File: config.mk
export PLATFORM = asap7
export DESIGN_NAME = ha_counter
export DESIGN_NICKNAME = d
export VERILOG_FILES = /design/src/rtl/ha_counter.sv
export SDC_FILE = /design/constraint.sdc
export NUM_CORES = 1
export LEC_CHECK = 0
export BUFFER_PORTS_ARGS = -buffer_cell BUFx2_ASAP7_75t_R
export CORE_MARGIN = 1
export CORE_UTILIZATION = 30
export CORNER = TC
export CTS_BUF_LIST = BUFx16f_ASAP7_75t_R
export CTS_CLUSTER_SIZE = 14
export DETAILED_ROUTE_END_ITERATION = 12
export PLACE_DENSITY_LB_ADDON = 0.25
export SLEW_MARGIN = 10
export SYNTH_ARGS = -nofsm -noshare
export SYNTH_HDL_FRONTEND = slang
export SYNTH_SLANG_ARGS = --single-unit
export TNS_END_PERCENT = 10
File: constraint.sdc
# times in ps, capacitances in fF
create_clock -name clk -period 450 [get_ports clk]
set_input_delay 90 -clock clk [delete_from_list [all_inputs] [get_ports clk]]
set_output_delay 90 -clock clk [all_outputs]
set_load 1 [all_outputs]
File: src/rtl/ha_counter.sv
// WIDTH-bit synchronous up-counter built from gate-library cells: a half_adder
// ripple chain forms the incrementer, a NAND mux picks load/increment, and DFF cells hold the count.

module and_gate (
  input  logic a,
  input  logic b,
  output logic y
);
  assign y = a & b;
endmodule

module nand_gate (
  input  logic a,
  input  logic b,
  output logic y
);
  assign y = ~(a & b);
endmodule

module not_gate (
  input  logic a,
  output logic y
);
  assign y = ~a;
endmodule

// Sum is the classic four-NAND XOR; carry is a plain AND.
module half_adder (
  input  logic a,
  input  logic b,
  output logic s,
  output logic c_out
);
  logic n_ab;
  logic n_a;
  logic n_b;

  nand_gate u_nand_ab (.a(a),    .b(b),    .y(n_ab));
  nand_gate u_nand_a  (.a(a),    .b(n_ab), .y(n_a));
  nand_gate u_nand_b  (.a(b),    .b(n_ab), .y(n_b));
  nand_gate u_nand_s  (.a(n_a),  .b(n_b),  .y(s));

  and_gate  u_and_c   (.a(a),    .b(b),    .y(c_out));
endmodule

// Plain D flip-flop; any reset is folded into d by the caller.
module dff_cell (
  input  logic clk,
  input  logic d,
  output logic q
);
  always_ff @(posedge clk) begin
    q <= d;
  end
endmodule

module ha_counter #(
  parameter int WIDTH = 4
) (
  input  logic             clk,
  input  logic             rst,
  input  logic             en,
  input  logic             load,
  input  logic [WIDTH-1:0] load_val,
  output logic [WIDTH-1:0] count,
  output logic             tc,
  output logic             ovf
);

  logic [WIDTH:0]   c;
  logic [WIDTH-1:0] inc;
  logic [WIDTH-1:0] load_inv;
  logic [WIDTH-1:0] m_load;
  logic [WIDTH-1:0] m_inc;
  logic [WIDTH-1:0] nxt;
  logic [WIDTH-1:0] d;
  logic             rst_n;
  logic             load_n;

  // Carry-in is en itself, so with en=0 the chain passes count straight through (hold).
  assign c[0] = en;

  not_gate u_rst_inv  (.a(rst),  .y(rst_n));
  not_gate u_load_inv (.a(load), .y(load_n));

  for (genvar i = 0; i < WIDTH; i++) begin : g_bit
    half_adder u_ha (
      .a     (count[i]),
      .b     (c[i]),
      .s     (inc[i]),
      .c_out (c[i+1])
    );

    // nxt = load ? load_val : inc, as a 4-NAND 2:1 mux.
    nand_gate u_mux_sel (.a(load),        .b(load),        .y(load_inv[i]));
    nand_gate u_mux_a   (.a(load_val[i]), .b(load),        .y(m_load[i]));
    nand_gate u_mux_b   (.a(inc[i]),      .b(load_inv[i]), .y(m_inc[i]));
    nand_gate u_mux_o   (.a(m_load[i]),   .b(m_inc[i]),    .y(nxt[i]));

    and_gate  u_rst_gate (.a(nxt[i]), .b(rst_n), .y(d[i]));

    dff_cell  u_dff (.clk(clk), .d(d[i]), .q(count[i]));
  end

  // Ripple carry-out already includes en, so it is exactly the terminal-count flag.
  assign tc = c[WIDTH];

  logic ovf_set;
  logic ovf_n;
  logic ovf_set_n;
  logic ovf_nxt;
  logic ovf_d;

  // A load on the wrap edge suppresses the increment, so it must not set ovf either.
  and_gate  u_ovf_set   (.a(tc),      .b(load_n),    .y(ovf_set));
  not_gate  u_ovf_inv   (.a(ovf),     .y(ovf_n));
  not_gate  u_set_inv   (.a(ovf_set), .y(ovf_set_n));
  nand_gate u_ovf_or    (.a(ovf_n),   .b(ovf_set_n), .y(ovf_nxt));
  and_gate  u_ovf_rst   (.a(ovf_nxt), .b(rst_n),     .y(ovf_d));
  dff_cell  u_ovf_dff   (.clk(clk),   .d(ovf_d),     .q(ovf));

endmodule

==> out/metrics.csv <==
stage;metric;value;unit
place;port_buffers;13;
finish;nets;61;
power_and_ir_drop;p_per_area;10900;nW/µm²
route;drt_wl_total;84;µm
route;wire_per_inst;1.05;µm
sta;period_share;64.6;%
sta;clock.fmax;3.44;GHz
sta;finalSetupViolCount;0;
place;dp_hpwl;68.2;µm
clock_tree;cts_buffer_depth;2;
clock_tree;h-tree-depth;1;
global_routing;grt_first_pass_wirelength;147;µm
route;route.detailed.drc;0;
route;vias_per_cell;4.55;
logic_synthesis;ys_ff_latch;5;
worst_setup_path;end_kind;output pin;
logic_synthesis;synth-main-ff-cell;DFFHQNx1;
sta;finalHoldViolCount;0;
route;ant_nets;0;
floorplan;die_x;6.02;µm
place;gp_congestion;0.469;
hold_path;hold_class;flop to flop;
logic_synthesis;yosysTopAreaCell;DFFHQNx1;
clock_tree;cts_root_buf;BUFx16f;
floorplan;io_pins;14;
finish;antennaDiodeCount;0;
finish;fin_area;7.17;µm²
sta;slew_violations;0;
logic_synthesis;synth_nets;48;
power_and_ir_drop;ir_drop;0.00264;V
logic_synthesis;netlist_top_cells_count;AND2x2 (6), DFFHQNx1 (5), INVx1 (5), BUFx2 (4), AO32x1 (3);
clock_tree;post_cts_resize_count;0;
finish;drive_gt1_share;57.7;%
global_routing;grt_max_degree;8;
worst_setup_path;critical-path-max-stage-delay;72;ps
floorplan;dieHeight;6.02;µm
worst_setup_path;worstSetupPathType;flop to output pin;
logic_synthesis;synth_area_leaders;DFFHQNx1 (30%), AND2x2 (11%), AO32x1 (7.2%), BUFx2 (6.0%), AO31x2 (4.8%);
place;postPlaceCellArea;6.17;µm²
route;route.vias.total;364;
global_routing;grt_use_total;3.60;%
clock_tree;cts_tree;built;
power_and_ir_drop;p_leak;6.31;nW
worst_setup_path;crit_chain;INVx4, AND4x1, AND2x2, BUFx2;
clock_tree;cts_buffers;3;
sta;clock_skew;0.781;ps
clock_tree;clk_latency;34;ps
worst_setup_path;arrival;201;ps
worst_setup_path;cp.required;360;ps
sta;slew_headroom;80.4;%
clock_tree;cts_setup_buffers;0;
sta;fin_setup_tns;0;ps
sta;grt_setup_unrepaired;false;
worst_setup_path;worst_path_max_delay_cell;DFFHQNx1;
clock_tree;clock-sinks;5;
finish;fin_util;48.1;%
worst_setup_path;startpoint_type;flop;
logic_synthesis;synthCells;40;
floorplan;core;14.9;µm²
global_routing;grt_overflow;0;
place;dpl_worst_slack;169;ps
floorplan;start_util;32.5;%
logic_synthesis;yosys_warnings;1;
logic_synthesis;yosys.cell_types.count;19;
clock_tree;hold_buffers;0;
worst_setup_path;crit_fanout;5;
sta;finalWorstSetupSlack;159;ps
sta;worstMarginPinSlew;62.8;ps
sta;fin_crit;291;ps
route;first_iter_violations;0;
logic_synthesis;synth.most_common_cell;AND2x2;
logic_synthesis;synth.avg_cell_area;0.121;µm²
flow_run;maxCapViolations;0;
logic_synthesis;synth_top_area_share;30.1;%
logic_synthesis;ys_seq_area_share;30.1;%
route;drt_first_pass_iters;1;
floorplan;dieArea;36.2;µm²
floorplan;rows;14;
logic_synthesis;syn_area;4.84;µm²
logic_synthesis;async_reset_ff_share;0;%
outcome;status;finished, final reports clean;
global_routing;grt_pass1_vias;355;
finish;syn2layout_area_growth;48.2;%
clock_tree;clkTransAtPathRegs;7;ps
==> critical path, delay by kind of cell (launching register included) <==
kind                   cells  cell delay (ps)
buffers and inverters      2               35
and+or+nand+nor            2               59
DFF                        1               72
==> final cells by class <==
type | count | area [µm²]
Tap cell | 28 | 0.816
Clock buffer | 3 | 0.962
Inverter | 8 | 0.423
Timing Repair Buffer | 13 | 0.948
Fill cell | 89 | 7.73
Sequential cell | 5 | 1.46
Multi-Input combinational cell | 22 | 2.52
Clock inverter | 1 | 0.0437
==> logic make-up after synthesis <==
kind of cell              after synthesis  share of synthesized area [%]
AOI/OAI and AO/OA                       8                           23.5
xor gates and xnor gates                1                           3.31
buffers and inverters                  13                           17.8
DFF                                     5                           30.1
and+or+nand+nor                        13                           25.3
==> state kept, by name, summed over array words and instances, names as in the netlist <==
name	count
g_bit.u_dff.q	4
u_ovf_dff.q	1
==> power breakdown <==
| group | switching [W] | internal [W] | total [W] |
|---|---|---|---|
| Sequential | 0.000000958 | 0.0000142 | 0.0000152 |
| Combinational | 0.00000305 | 0.00000389 | 0.00000694 |
| Clock | 0.00000993 | 0.0000463 | 0.0000562 |
==> metal layers <==
metal | GRT usage, % | up-vias | wire length (µm)
M1 | - | 154 | -
M2 | 6.58 | 178 | 32
M3 | 5.39 | 21 | 34
M4 | 3.38 | 11 | 11
M5 | 2.85 | 0 | 5
M6 | 0 | 0 | 0
M7 | 0 | - | 0
==> layout by cell type, fill, tap and decap left out <==
master,instances
BUFx16f,3
OR3x1,2
AO31x2,1
INVx1,6
OA31x2,1
BUFx2,13
AO221x2,1
NOR3x1,1
DFFHQNx1,5
INVx2,2
AND3x1,1
OR2x2,1
XNOR2x2,1
AO32x1,3
AND4x1,1
AND2x2,6
INVx4,1
AO21x1,2
NOR2x1,1
==> worst paths after layout <==
kind,start,endpoint,slack [ps],depth (start not counted)
min,u_ovf_dff.q,u_ovf_dff.q,63,2
max reg2reg,g_bit[0].u_dff.q,g_bit[3].u_dff.q,280,3
min reg2reg,u_ovf_dff.q,u_ovf_dff.q,63,2
max,g_bit[0].u_dff.q,tc,159,4
==> per-stage QoR <==
step | hold WS (ps) | cells | total power, W
after detailed placement | 63.1 | 76 | 0.0000224
after global placement | 63.0 | 76 | 0.0000224
after CTS | 63.3 | 80 | 0.0000785
after floorplan | 65.3 | 40 | 0.0000209
after global routing | 67.0 | 80 | 0.0000799
final | 62.8 | 80 | 0.0000783
Note: power is estimated with default switching activity, not from simulation.
